**config.mk**
```make
export PLATFORM = asap7
export DESIGN_NAME = cry_rgb_conv
export DESIGN_NICKNAME = d
export VERILOG_FILES = /design/src/rtl/cry_pkg.sv /design/src/rtl/cry_scale.sv /design/src/rtl/cry_rgb_conv.sv
export SDC_FILE = /design/constraint.sdc
export NUM_CORES = 1
export LEC_CHECK = 0
export ABC_AREA = 1
export CAP_MARGIN = 20
export CORE_MARGIN = 2
export CORE_UTILIZATION = 30
export CORNER = TC
export CTS_BUF_LIST = BUFx8_ASAP7_75t_R
export DETAILED_ROUTE_END_ITERATION = 6
export DONT_BUFFER_PORTS = 1
export PLACE_DENSITY = 0.46
export SYNTH_ARGS = -nofsm -noshare
export SYNTH_HDL_FRONTEND = slang
export SYNTH_SLANG_ARGS = --single-unit
```
**constraint.sdc**
```tcl
# times in ps, capacitances in fF
create_clock -name sys_clk -period 1945 [get_ports sys_clk]
set_clock_uncertainty 5 [all_clocks]
set_input_delay 194.5 -clock sys_clk [delete_from_list [all_inputs] [get_ports sys_clk]]
set_output_delay 194.5 -clock sys_clk [all_outputs]
set_load 0.5 [all_outputs]
```
**src/rtl/cry_pkg.sv**
```systemverilog
// Shared field layout, latency and colour-format helpers for the CRY->RGB converter.
package cry_pkg;

    localparam int C_HI   = 15;
    localparam int C_LO   = 12;
    localparam int R_HI   = 11;
    localparam int R_LO   = 8;
    localparam int Y_HI   = 7;
    localparam int Y_LO   = 0;

    localparam int R16_HI = 15;
    localparam int R16_LO = 11;
    localparam int B16_HI = 10;
    localparam int B16_LO = 6;
    localparam int G16_HI = 5;
    localparam int G16_LO = 0;

    localparam int CRY_LATENCY = 2;

    // RGB16 keeps the top bits of each 8-bit component
    function automatic logic [15:0] rgb24_to16(input logic [23:0] rgb);
        return {rgb[23:19], rgb[7:3], rgb[15:10]};
    endfunction

    function automatic logic [23:0] rgb16_to24(input logic [15:0] p);
        logic [4:0] r5;
        logic [4:0] b5;
        logic [5:0] g6;
        r5 = p[R16_HI:R16_LO];
        b5 = p[B16_HI:B16_LO];
        g6 = p[G16_HI:G16_LO];
        return {r5, r5[4:2], g6, g6[5:4], b5, b5[4:2]};
    endfunction

endpackage

```
**src/rtl/cry_scale.sv**
```systemverilog
// One colour component: table value scaled by intensity, floor(tab*y/256).
module cry_scale (
    input  logic [7:0] tab_i,
    input  logic [7:0] y_i,
    output logic [7:0] val_o
);

    assign val_o = 8'(({8'd0, tab_i} * {8'd0, y_i}) >> 8);

endmodule

```
**src/rtl/cry_rgb_conv.sv**
```systemverilog
// Two-stage CRY to RGB24/RGB16 converter with external colour ROMs
// and an optional RGB16 bypass.
module cry_rgb_conv
    import cry_pkg::*;
#(
    parameter logic PASS_EN = 1'b1
) (
    input  logic        sys_clk,
    input  logic        reset,
    input  logic [15:0] in_pixel,
    input  logic        in_valid,
    output logic        in_ready,
    input  logic        rgb_mode,
    output logic [7:0]  rom_a,
    input  logic [7:0]  rom_r_z,
    input  logic [7:0]  rom_g_z,
    input  logic [7:0]  rom_b_z,
    output logic [23:0] out_rgb,
    output logic [15:0] out_rgb16,
    output logic        out_valid,
    input  logic        out_ready
);

    logic        s1_valid_q, s1_valid_d;
    logic [15:0] s1_pix_q, s1_pix_d;
    logic        s1_mode_q, s1_mode_d;
    logic        s2_valid_q, s2_valid_d;
    logic [23:0] rgb_q, rgb_d;
    logic [15:0] rgb16_q, rgb16_d;

    logic        in_acc;
    logic        s2_adv;
    logic        s2_load;
    logic [7:0]  sc_r, sc_g, sc_b;
    logic [7:0]  s1_y;

    assign in_ready = ~s1_valid_q | ~s2_valid_q | out_ready;
    assign in_acc   = in_valid & in_ready & ~reset;
    assign s2_adv   = ~s2_valid_q | out_ready;
    assign s2_load  = s1_valid_q & s2_adv;
    assign s1_y     = s1_pix_q[Y_HI:Y_LO];

    // Address follows S1 while stalled so ROM data stays paired with it
    assign rom_a = in_acc ? {in_pixel[C_HI:C_LO], in_pixel[R_HI:R_LO]}
                          : {s1_pix_q[C_HI:C_LO], s1_pix_q[R_HI:R_LO]};

    cry_scale u_scale_r (.tab_i(rom_r_z), .y_i(s1_y), .val_o(sc_r));
    cry_scale u_scale_g (.tab_i(rom_g_z), .y_i(s1_y), .val_o(sc_g));
    cry_scale u_scale_b (.tab_i(rom_b_z), .y_i(s1_y), .val_o(sc_b));

    always_comb begin
        s1_pix_d   = s1_pix_q;
        s1_mode_d  = s1_mode_q;
        s1_valid_d = in_acc | (s1_valid_q & ~s2_adv);
        if (in_acc) begin
            s1_pix_d  = in_pixel;
            s1_mode_d = rgb_mode;
        end
    end

    always_comb begin
        rgb_d      = rgb_q;
        rgb16_d    = rgb16_q;
        s2_valid_d = s2_load | (s2_valid_q & ~out_ready);
        if (s2_load) begin
            if (PASS_EN && s1_mode_q) begin
                rgb16_d = s1_pix_q;
                rgb_d   = rgb16_to24(s1_pix_q);
            end else begin
                rgb_d   = {sc_r, sc_g, sc_b};
                rgb16_d = rgb24_to16({sc_r, sc_g, sc_b});
            end
        end
    end

    always_ff @(posedge sys_clk) begin
        if (reset) begin
            s1_valid_q <= 1'b0;
            s1_pix_q   <= '0;
            s1_mode_q  <= 1'b0;
            s2_valid_q <= 1'b0;
            rgb_q      <= '0;
            rgb16_q    <= '0;
        end else begin
            s1_valid_q <= s1_valid_d;
            s1_pix_q   <= s1_pix_d;
            s1_mode_q  <= s1_mode_d;
            s2_valid_q <= s2_valid_d;
            rgb_q      <= rgb_d;
            rgb16_q    <= rgb16_d;
        end
    end

    assign out_valid = s2_valid_q;
    assign out_rgb   = rgb_q;
    assign out_rgb16 = rgb16_q;

endmodule

```
Yosys cells after proc, flatten, opt, wreduce, memory -nomap -nowiden
Index checks and enable logic that the tools add are counted.
{"block": "totals", "inputBits": 45, "output_inout_bits": 50, "regBits": 59}
{"block": "classes", "muxes": 3, "n_bitwise": 15, "multipliers": 3}
{"operator": "$mul A8 B8 Y16", "count": 3}
{"operator": "$mux W24", "count": 1}
{"operator": "$mux W16", "count": 1}
{"operator": "$mux W8", "count": 1}
{"operator": "$and A1 B1 Y1", "count": 5}
{"operator": "$not A1 Y1", "count": 5}
{"operator": "$or A1 B1 Y1", "count": 5}

Longest topological paths before layout
Gate-level depths: netlist of run 1.
{"block": "logic_depth", "ltp_word": 6, "ltp_mapped": 22, "mapped_depth_nobuf": 21}

Cells and area by module
Synthesis of run 1 repeated with hierarchy kept, for this count alone.
{"block": "unflattened", "cells_unflattened": 1153, "hier_area_um2": 126.219}
{"module": "cry_scale at u_scale_g ...", "area_per_inst_um2": 30.458, "cells_per_inst": 290, "n_inst": 2, "seq_area_each_um2": 0.000}
{"module": "cry_rgb_conv", "area_per_inst_um2": 34.628, "cells_per_inst": 283, "n_inst": 1, "seq_area_each_um2": 12.539}
{"module": "cry_scale at u_scale_b", "area_per_inst_um2": 30.676, "cells_per_inst": 290, "n_inst": 1, "seq_area_each_um2": 0.000}

Worst setup path after synthesis of run 1
No wires, ideal clock.
{"block": "synth_timing", "kind": "in2reg", "start": "input port rom_g_z[5]", "end": "register rgb_q[12] (netlist: out_rgb[12])", "n_path_buf": 0, "arrival_time_ps": 725.4, "path_stages": 20, "setup_time_ps": 21.6, "required_time_ps": 1918.4, "slack_ps": 1193.0, "cell_sequence": "INVx1 > NOR2x1 > FAx1 > INVx1 > FAx1 > INVx1 > FAx1 > INVx1 > FAx1 > NOR2x1 > INVx1 > AND2x2 > INVx1 > OA21x2 > OA21x2 > OAI21x1 > AOI21x1 > XOR2x2 > AO21x1 > AOI21x1"}
{"block": "synth_between", "elab_chain_len": 2}
{"item": "from (decl)", "line_no": "cry_rgb_conv.sv:16", "rtl": "input logic [7:0] rom_g_z,"}
{"item": "$mul A8 B8 Y16", "line_no": "cry_scale.sv:8", "rtl": "assign val_o = 8'(({8'd0, tab_i} * {8'd0, y_i}) >> 8);"}
{"item": "$mux W24", "line_no": "cry_rgb_conv.sv:66", "rtl": "if (PASS_EN && s1_mode_q) begin"}
{"item": "to (signal assigned)", "line_no": "cry_rgb_conv.sv:89", "rtl": "rgb_q <= rgb_d;"}
{"item": "to (decl)", "line_no": "cry_rgb_conv.sv:28", "rtl": "logic [23:0] rgb_q, rgb_d;"}
No other way between the ends.
A chain may end at the register's enable or synchronous reset.

Final worst setup path of run 1
{"block": "layout_timing", "start": "input port rom_b_z[5]", "end": "register rgb_q[3] (netlist: out_rgb[3])"}
{"block": "layout_between", "elab_chain_len": 2}
{"item": "from (decl)", "line_no": "cry_rgb_conv.sv:17", "rtl": "input logic [7:0] rom_b_z,"}
{"item": "$mul A8 B8 Y16", "line_no": "cry_scale.sv:8"}
{"item": "$mux W24", "line_no": "cry_rgb_conv.sv:66"}
No other way between the ends.

==> flow_summary.ini, run 1 <==
[outcome]
status = completed

[sta]
hold_viol = 0
total_negative_setup_slack_ps = 0
period_share_pct = 37.5
finalSetupViolations = 0
rsz0062_at_grt = false
worst_slack_ps = 1215
fmax_mhz = 1370
layout_min_cycle_time_ps = 730
worstMarginPinSlew_ps = 229
timing.max_slew.rel_slack_pct = 28.3
drv_slew = 0

[final_layout]
fin_nets = 1204
syn2layout_area_growth_pct = 1.85
final_layout_size_suffix_gt1_share_pct = 21.7
n_antenna_cell = 0

[setup_path]
endpoint_kind = register
cp_max_fanout = 8
crit_path_start_kind = input pin
cell_with_the_largest_stage_delay_on_the_worst_path = FAx1_ASAP7_75t_R
worstPathBufferInverterCount = 5
path_delay_family = adder cells
criticalPathCategory = input pin to register
crit_top_cell = INVx1_ASAP7_75t_R
timing.critical_path.cells = INVx1 > NOR2x1 > FAx1 > INVx1 > FAx1 > INVx1 > FAx1 > INVx1 > FAx1 > XOR2x2 > AND3x1 > INVx1 > AOI21x1 > NOR2x1 > XOR2x1 > AO21x1 > AOI21x1
cp.arrival_ps = 764
max_stage_delay_ps = 93
worstPathRequired_ps = 1979

[synth]
syn_area_per_cell_um2 = 0.106
ys_seq_elements = 43
post_synthesis_async_set_or_reset_flop_share_pct = 0
synth_most_common_cell = INVx1_ASAP7_75t_R
yosysTopAreaCellShare_pct = 16.4
warning_count_from_the_yosys_run = 1
synth_commonest_cells = INVx1_ASAP7_75t_R, NOR2x1_ASAP7_75t_R, FAx1_ASAP7_75t_R, XOR2x2_ASAP7_75t_R, NAND2x1_ASAP7_75t_R
synth.largest_area_cell = FAx1_ASAP7_75t_R
seq_area_frac_synth_pct = 10.7
number_of_distinct_library_cells_after_synthesis = 40
synth_top_flop_cell = DFFHQNx1_ASAP7_75t_R
netlist_area_um2 = 117
post_synth_inst_count = 1098
synth.net_count = 1237
netlist_top_cells_area = FAx1_ASAP7_75t_R, NOR2x1_ASAP7_75t_R, DFFHQNx1_ASAP7_75t_R

[global_route]
grt-ovfl-total = 0
grt_pass1_vias = 7131
overall_global_routing_usage_pct = 5.61
grt_max_degree = 31
grt_first_pass_wirelength_um = 4010

[pwr]
power_per_cell_area_nw_per_um2 = 1350
seq_power_share_pct = 19.3
power.ir.vdd_worst_uv = 336
internal_power_of_the_cells_mw = 0.0857
net_switching_component_of_the_power_mw = 0.0753
power.static_leakage_nw = 93.7
power.clock.fraction_pct = 12.7
pwr-share-comb_pct = 68.0
p_sw_share_pct = 46.8

[floorplanning]
die_width_um = 23.7
initial_core_utilization_pct = 30.6
fp-row-count = 72
floorplan.core_area_um2 = 382
io_pins = 95
die-area_um2 = 563
die_h_um = 23.7

[clocking]
worst_skew_pair.late_latency_ps = 53
clock_pin_slew_on_the_worst_setup_and_hold_paths_ps = 21
tritoncts = built
cts.htree.levels = 2
clock-sinks = 43
cts-root-buf = BUFx8_ASAP7_75t_R
cts-resized-gates = 0
cts-hold-fix-buffers = 0
cts.path.max_buffers = 2
cts.repair_timing.setup_buffer_count = 0
cts_inserted_buffers = 5

[drt]
top_layer_reached_by_signal_wires = M5
num_vias = 7644
wl_m2_um = 1190
m4_wl_um = 243
drc = 0
drt-initial-drc-count = 110
drtAntennaViolNets = 0
vias_per_cell = 6.32
detailedRoute.firstPassIterationCount = 4
wl_per_cell_um = 2.09
wl_um = 2530
m3_length_um = 1010

[run]
drv.max_cap_violation_count = 0

[min_path]
worstHoldPathType = register to register

[place]
gp_routability_congestion = 0.553
place.port_buffers = 0
place_worst_setup_slack_ps = 1147
dp_hpwl_um = 2150
## flip-flops by register name, summed over array words and instances (netlist names)
| register | cells |
|---|---|
| s1_mode_q | 1 |
| out_rgb | 24 |
| out_valid | 1 |
| s1_pix_q | 16 |
| s1_valid_q | 1 |
## power groups by stage
stage                     clock [mW]  sequential [mW]  combinational [mW]
after floorplan                    0           0.0311               0.104
after global placement             0           0.0321               0.110
after detailed placement           0           0.0321               0.111
after CTS                     0.0211           0.0311               0.111
after global routing          0.0220           0.0312               0.117
final                         0.0205           0.0311               0.110
## worst paths after layout
| check | slack [ps] | startpoint | depth (start not counted) | endpoint |
|---|---|---|---|---|
| setup / recovery | 1215 | rom_b_z[5] | 17 | out_rgb[3]$_SDFFE_PP0P_ |
| hold / removal | 56 | out_rgb[18]$_SDFFE_PP0P_ | 1 | out_rgb[18]$_SDFFE_PP0P_ |
| setup reg to reg | 1246 | s1_pix_q[2]$_SDFFE_PP0P_ | 20 | out_rgb[12]$_SDFFE_PP0P_ |
| hold reg to reg | 56 | out_rgb[18]$_SDFFE_PP0P_ | 1 | out_rgb[18]$_SDFFE_PP0P_ |
## per-layer routing
metal | vias up | global-route usage, %
M3 | 303 | 9.04
M5 | 0 | 1.57
M2 | 4304 | 14.9
M1 | 2996 | -
M6 | 0 | 0
M7 | - | 0
M4 | 41 | 2.25
## final cells by class
type                       count  area (um2)
clock inverter                 3       0.292
inverter                     243        10.9
fill                        1952         263
tap                          144        4.20
sequential                    43        12.5
clock buffer                   5       0.875
timing repair buffer           8       0.700
multi-input combinational    764        89.5
## cell families after synthesis
family	after synthesis	synth area share (%)
AND/OR/NAND/NOR	382	29.2
buffers and inverters	291	12.7
AO/OA/AOI/OAI	193	17.9
adder cells (fa/ha/maj)	96	16.6
XOR/XNOR	93	12.9
flip-flops	43	10.7
## worst register-to-register path, stage delays in order, from the launching register on
cell and delay, ps:
DFFHQNx1_ASAP7_75t_R 95, BUFx3_ASAP7_75t_R 58, NOR2x1_ASAP7_75t_R 36, FAx1_ASAP7_75t_R 62, INVx1_ASAP7_75t_R 19, FAx1_ASAP7_75t_R 42, INVx1_ASAP7_75t_R 20, FAx1_ASAP7_75t_R 42
INVx1_ASAP7_75t_R 19, FAx1_ASAP7_75t_R 69, NOR2x1_ASAP7_75t_R 25, INVx1_ASAP7_75t_R 15, AND2x2_ASAP7_75t_R 25, INVx1_ASAP7_75t_R 10, OA21x2_ASAP7_75t_R 23, OA21x2_ASAP7_75t_R 24
OAI21x1_ASAP7_75t_R 14, AOI21x1_ASAP7_75t_R 20, XOR2x2_ASAP7_75t_R 30, AO21x1_ASAP7_75t_R 22, AOI21x1_ASAP7_75t_R 12
## layout by cell type (no fill, tap or decap), types with 30 or more instances in the layout
cell                  count
AND2x2_ASAP7_75t_R       61
AO21x1_ASAP7_75t_R       59
AOI21x1_ASAP7_75t_R      43
DFFHQNx1_ASAP7_75t_R     43
FAx1_ASAP7_75t_R         94
INVx1_ASAP7_75t_R       235
NAND2x1_ASAP7_75t_R      68
NOR2x1_ASAP7_75t_R      212
OA21x2_ASAP7_75t_R       41
OAI21x1_ASAP7_75t_R      30
XOR2x2_ASAP7_75t_R       74
## stage by stage
step / util [%] / std cells / hold WS, ps / power (mW) / instance area [um2]
after floorplan: - / 1098 / 53.7 / 0.135 / 117
after global placement: 30.8 / 1202 / 55.6 / 0.142 / 118
after detailed placement: 30.8 / 1202 / 55.8 / 0.143 / 118
after CTS: 31.1 / 1210 / 56.4 / 0.163 / 119
after global routing: 31.1 / 1210 / 59.6 / 0.170 / 119
final: 31.1 / 1210 / 56.2 / 0.161 / 119
(Power assumes the default switching activity.)
==> run 2, diff against run 1 <==
Clock period 1945 ps to 730 ps, I/O delays scaled along.
==> run 2 against run 1 <==
Global-route usage hardly changed. Sequential power rose to 2.7 times the previous value. Register-to-register slack lost 1200 ps. Routed wire length is 1.2% higher. Final area is 0.82% higher. Non-clock buffer count is 7 higher. Worst setup slack lost 1100 ps. Sequential share of layout area shrank 0.086 points. Via count up 0.59%. Clock-buffer cell count unchanged. First-iteration DRC count fell by 6.4%. Critical path depth up 3. Critical path type is now register to register. Highest routed layer unchanged.
==> flow_summary.ini, run 2 (synthesized netlist as in run 1, its figures left out) <==
[outcome]
status = completed

[final_layout]
largest_register_ffs = 24
n_antenna_cell = 0
postLayoutCoreUtil_pct = 31.4
most_common_cell_after_layout_fill_and_taps_aside = INVx1_ASAP7_75t_R
finish.cell_count_without_fillers = 1217
fin_nets = 1211
final_layout_size_suffix_gt1_share_pct = 22.2
syn2layout_area_growth_pct = 2.68
layout.cells.most_common_list = INVx1_ASAP7_75t_R, NOR2x1_ASAP7_75t_R, FAx1_ASAP7_75t_R

[pwr]
power_per_cell_area_nw_per_um2 = 3600
power.ir.vdd_worst_uv = 1050
power.static_leakage_nw = 95.0

[sta]
fmax_mhz = 1520
finalSetupViolations = 0
total_negative_setup_slack_ps = 0
drv_slew = 0
worstMarginPinSlew_ps = 233
worst_slack_ps = 71.6
rsz0062_at_grt = false
period_share_pct = 90.2
hold_viol = 0
layout_min_cycle_time_ps = 658
timing.max_slew.rel_slack_pct = 27.3

[global_route]
grt_pass1_vias = 7229
grt-ovfl-total = 0
overall_global_routing_usage_pct = 5.60
grt_first_pass_wirelength_um = 3990
grt_max_degree = 26

[run]
drv.max_cap_violation_count = 0

[setup_path]
criticalPathCategory = register to register
endpoint_kind = register
cp_max_fanout = 12
crit_path_start_kind = register
cp.arrival_ps = 696
worstPathRequired_ps = 767

[drt]
num_vias = 7689
vias_per_cell = 6.32
wl_m2_um = 1170
drtAntennaViolNets = 0
drc = 0
detailedRoute.firstPassIterationCount = 4
m3_length_um = 1060
m4_wl_um = 258
drt-initial-drc-count = 103
wl_um = 2560
wl_per_cell_um = 2.10

[place]
place_worst_setup_slack_ps = 60.1
dp_hpwl_um = 2210
place.detailed.instances = 1209
gp_routability_congestion = 0.561
place.port_buffers = 0

[floorplanning]
die_h_um = 23.7
io_pins = 95
initial_core_utilization_pct = 30.6
fp-row-count = 72
floorplan.core_area_um2 = 382
die_width_um = 23.7
die-area_um2 = 563

[clocking]
worst_skew_pair.late_latency_ps = 53
cts.repair_timing.setup_buffer_count = 0
clock_pin_slew_on_the_worst_setup_and_hold_paths_ps = 21
cts_inserted_buffers = 5
cts-hold-fix-buffers = 0
cts.htree.levels = 2
cts-root-buf = BUFx8_ASAP7_75t_R
tritoncts = built
cts-resized-gates = 0
cts.path.max_buffers = 2
clock-sinks = 43

[min_path]
worstHoldPathType = input pin to register
run 2: per-stage QoR:
step	hold slack, ps	area (um2)	total power, mW
floorplan	53.7	117	0.359
global placement	55.7	119	0.380
detailed placement	56.0	119	0.381
CTS	8.39	120	0.438
global route	7.58	120	0.456
finish	11.0	120	0.432
run 2: path summary, 6_finish.rpt:
check,startpoint,to,slack [ps],depth (start not counted)
worst max-delay path,s1_pix_q[2]$_SDFFE_PP0P_,out_rgb[12]$_SDFFE_PP0P_,72,20
worst min-delay path,reset,out_rgb[3]$_SDFFE_PP0P_,11,1
worst max register to register,s1_pix_q[2]$_SDFFE_PP0P_,out_rgb[12]$_SDFFE_PP0P_,72,20
worst min register to register,out_rgb[8]$_SDFFE_PP0P_,out_rgb[8]$_SDFFE_PP0P_,57,1
run 2: metal layers:
layer	track usage, %	up-vias	share of wire, %
M4	2.34	38	10
M6	0	0	0
M7	0	-	0
M5	1.27	0	2.7
M3	9.56	338	41
M2	14.3	4304	46
M1	-	3009	-
run 2: cell type report:
cell class	instances	area, um2
Clock buffer	5	0.875
Clock inverter	3	0.539
Fill cell	1920	262
Inverter	243	10.9
Multi-Input combinational cell	764	89.5
Sequential cell	43	12.5
Tap cell	144	4.20
Timing Repair Buffer	15	1.43
run 2: critical path, stage by stage, from the launching register on:
cell                  delay [ps]
DFFHQNx1_ASAP7_75t_R          84
BUFx6f_ASAP7_75t_R            39
NOR2x1_ASAP7_75t_R            21
FAx1_ASAP7_75t_R              64
INVx1_ASAP7_75t_R             20
FAx1_ASAP7_75t_R              42
INVx1_ASAP7_75t_R             19
FAx1_ASAP7_75t_R              42
INVx1_ASAP7_75t_R             20
FAx1_ASAP7_75t_R              69
NOR2x1_ASAP7_75t_R            24
INVx1_ASAP7_75t_R             15
AND2x2_ASAP7_75t_R            26
INVx1_ASAP7_75t_R              9
OA21x2_ASAP7_75t_R            23
OA21x2_ASAP7_75t_R            23
OAI21x1_ASAP7_75t_R           14
AOI21x1_ASAP7_75t_R           20
XOR2x2_ASAP7_75t_R            30
AO21x1_ASAP7_75t_R            22
AOI21x1_ASAP7_75t_R           13
run 2: where the power goes:
| group | total [mW] | leakage [nW] | internal (mW) | switching (mW) |
|---|---|---|---|---|
| combinational | 0.292 | 83.7 | 0.126 | 0.166 |
| sequential | 0.0827 | 9.65 | 0.0771 | 0.00565 |
| clock | 0.0576 | 1.62 | 0.0264 | 0.0313 |
| total | 0.432 | 95.0 | 0.230 | 0.202 |
==> run 3, diff against run 2 <==
Settings changed: PLACE_DENSITY 0.46 to 0.48.
Clock period 730 ps to 560 ps, I/O delays scaled along.
==> run 3 against run 2 <==
The flow now finishes with violations (hold timing, setup timing). Sequential cell count unchanged. Worst setup slack worse by 110 ps. Routed wire length up 5.4%. Worst hold slack worse by 12 ps. Maximum frequency up 10%. Register-to-register slack worse by 110 ps. Sequential power up 27%. Clock power up 27%. Clock-buffer cell count unchanged. Sequential share of layout area down 1.4 points. Global-route usage up 0.25 points. Largest cell class unchanged.
==> flow_summary.ini, run 3 (synthesized netlist as in run 1, its figures left out) <==
[sta]
worstMarginPinSlew_ps = 206
fmax_mhz = 1670
total_negative_setup_slack_ps = -509
layout_min_cycle_time_ps = 597
hold_viol = 4
worst_slack_ps = -37.2
period_share_pct = 107
finalSetupViolations = 23
drv_slew = 0
fin_hold_ws_ps = -1.16
rsz0062_at_grt = true
timing.max_slew.rel_slack_pct = 35.5

[drt]
m4_wl_um = 249
wl_per_cell_um = 1.92
num_vias = 8581
m3_length_um = 1090
drtAntennaViolNets = 0
drt-initial-drc-count = 140
detailedRoute.firstPassIterationCount = 4
wl_m2_um = 1280
drc = 0
wl_um = 2690
vias_per_cell = 6.12

[place]
place_worst_setup_slack_ps = -51.0
place.detailed.instances = 1356
dp_hpwl_um = 2340
gp_routability_congestion = 0.560
place.port_buffers = 0

[setup_path]
cp_max_fanout = 7
cp.arrival_ps = 632
criticalPathCategory = register to register
crit_path_start_kind = register
worstPathRequired_ps = 594
endpoint_kind = register
regToRegSetupSlack_ps = -37

[clocking]
tritoncts = built
cts.path.max_buffers = 2
cts.htree.levels = 2
worst_skew_pair.late_latency_ps = 53
cts-root-buf = BUFx8_ASAP7_75t_R
clock_pin_slew_on_the_worst_setup_and_hold_paths_ps = 21
clock-sinks = 43
cts_inserted_buffers = 5

[global_route]
grt_pass1_vias = 7885
grt_first_pass_wirelength_um = 4220
grt-ovfl-total = 0
grt_max_degree = 26
overall_global_routing_usage_pct = 5.85

[run]
drv.max_cap_violation_count = 0

[floorplanning]
floorplan.core_area_um2 = 382
die_h_um = 23.7
io_pins = 95
die_width_um = 23.7
initial_core_utilization_pct = 30.6
fp-row-count = 72
die-area_um2 = 563

[pwr]
power.ir.vdd_worst_uv = 1670
power_per_cell_area_nw_per_um2 = 4800
power.static_leakage_nw = 124

[outcome]
violations = hold timing, setup timing
status = finished, violations left

[final_layout]
fin_nets = 1397
most_common_cell_after_layout_fill_and_taps_aside = INVx1_ASAP7_75t_R
syn2layout_area_growth_pct = 18.7
seq_area_um2 = 12.5
final_layout_size_suffix_gt1_share_pct = 36.0
layout.cells.most_common_list = INVx1_ASAP7_75t_R, NOR2x1_ASAP7_75t_R, BUFx3_ASAP7_75t_R
largest_register_ffs = 24
filler_cell_count = 2033
multi_input_comb_area_um2 = 90.9
finish.cell_count_without_fillers = 1403
n_antenna_cell = 0

[min_path]
worstHoldPathType = input pin to register
[run 3: changes by cell type in the layout (fill, tap and decap cells not counted), sizes merged]
cell	change
BUF	+186
CKINVDC	-1
INV	+1
[run 3: layout make-up]
| type | count | area share, % |
|---|---|---|
| multi-input cells | 764 | 65.6 |
| repair buffers | 201 | 13.6 |
| flip-flops and latches | 43 | 9.04 |
| inverters | 243 | 7.95 |
| well taps | 144 | 3.03 |
| clock buffers | 5 | 0.631 |
| clock inverters | 3 | 0.210 |
[run 3: power breakdown]
group | internal [mW] | total, mW | switching, mW | leakage (nW)
clock | 0.0338 | 0.0729 | 0.0391 | 1.55
sequential | 0.100 | 0.105 | 0.00445 | 9.65
combinational | 0.246 | 0.489 | 0.242 | 113
[run 3: timing repair]
action                     4_1_cts  5_1_grt
pin swaps                       38       46
gates resized for setup         25       15
hold endpoints to repair        10        7
setup endpoints to repair       24       24
setup buffers                   20       11
cloned                           2        1
[run 3: routing by layer]
layer	GRT usage (%)	share of wire, %	vias to the layer above
M7	0	0	-
M6	0	0	0
M2	15.6	47	4810
M1	-	-	3383
M3	9.71	41	350
M5	1.20	2.7	0
M4	2.32	9.2	38
[run 3: worst paths after layout]
check | from | endpoint | cells past startpoint
worst min register to register | out_rgb[8]$_SDFFE_PP0P_ | out_rgb[8]$_SDFFE_PP0P_ | 1
worst min-delay path | reset | out_rgb[13]$_SDFFE_PP0P_ | 1
worst max-delay path | s1_pix_q[6]$_SDFFE_PP0P_ | out_rgb[3]$_SDFFE_PP0P_ | 19
worst max register to register | s1_pix_q[6]$_SDFFE_PP0P_ | out_rgb[3]$_SDFFE_PP0P_ | 19
[run 3: worst max-delay path, cell delays in order (launching register included)]
cell and delay (ps):
DFFHQNx1_ASAP7_75t_R 65, BUFx6f_ASAP7_75t_R 29, NOR2x1_ASAP7_75t_R 15, XOR2x2_ASAP7_75t_R 37
AO32x1_ASAP7_75t_R 33, FAx1_ASAP7_75t_R 41, INVx1_ASAP7_75t_R 17, FAx1_ASAP7_75t_R 49
INVx1_ASAP7_75t_R 19, FAx1_ASAP7_75t_R 60, AND2x2_ASAP7_75t_R 33, NOR2x1_ASAP7_75t_R 13
AND2x2_ASAP7_75t_R 23, AND3x1_ASAP7_75t_R 24, INVx1_ASAP7_75t_R 11, AOI21x1_ASAP7_75t_R 20
NOR2x1_ASAP7_75t_R 21, XOR2x1_ASAP7_75t_R 28, AO21x1_ASAP7_75t_R 25, AOI21x1_ASAP7_75t_R 13
[run 3: stage by stage]
step / cell area [um2] / hold slack [ps] / power [mW] / utilization [%]
5_1_grt: 139 / -2.64 / 0.699 / 36.3
4_1_cts: 136 / -9.11 / 0.659 / 35.7
3_3_place_gp: 132 / 51.5 / 0.565 / 34.6
2_1_floorplan: 119 / 53.7 / 0.474 / -
6_report: 139 / -1.16 / 0.666 / 36.3
3_5_place_dp: 132 / 51.4 / 0.566 / 34.6
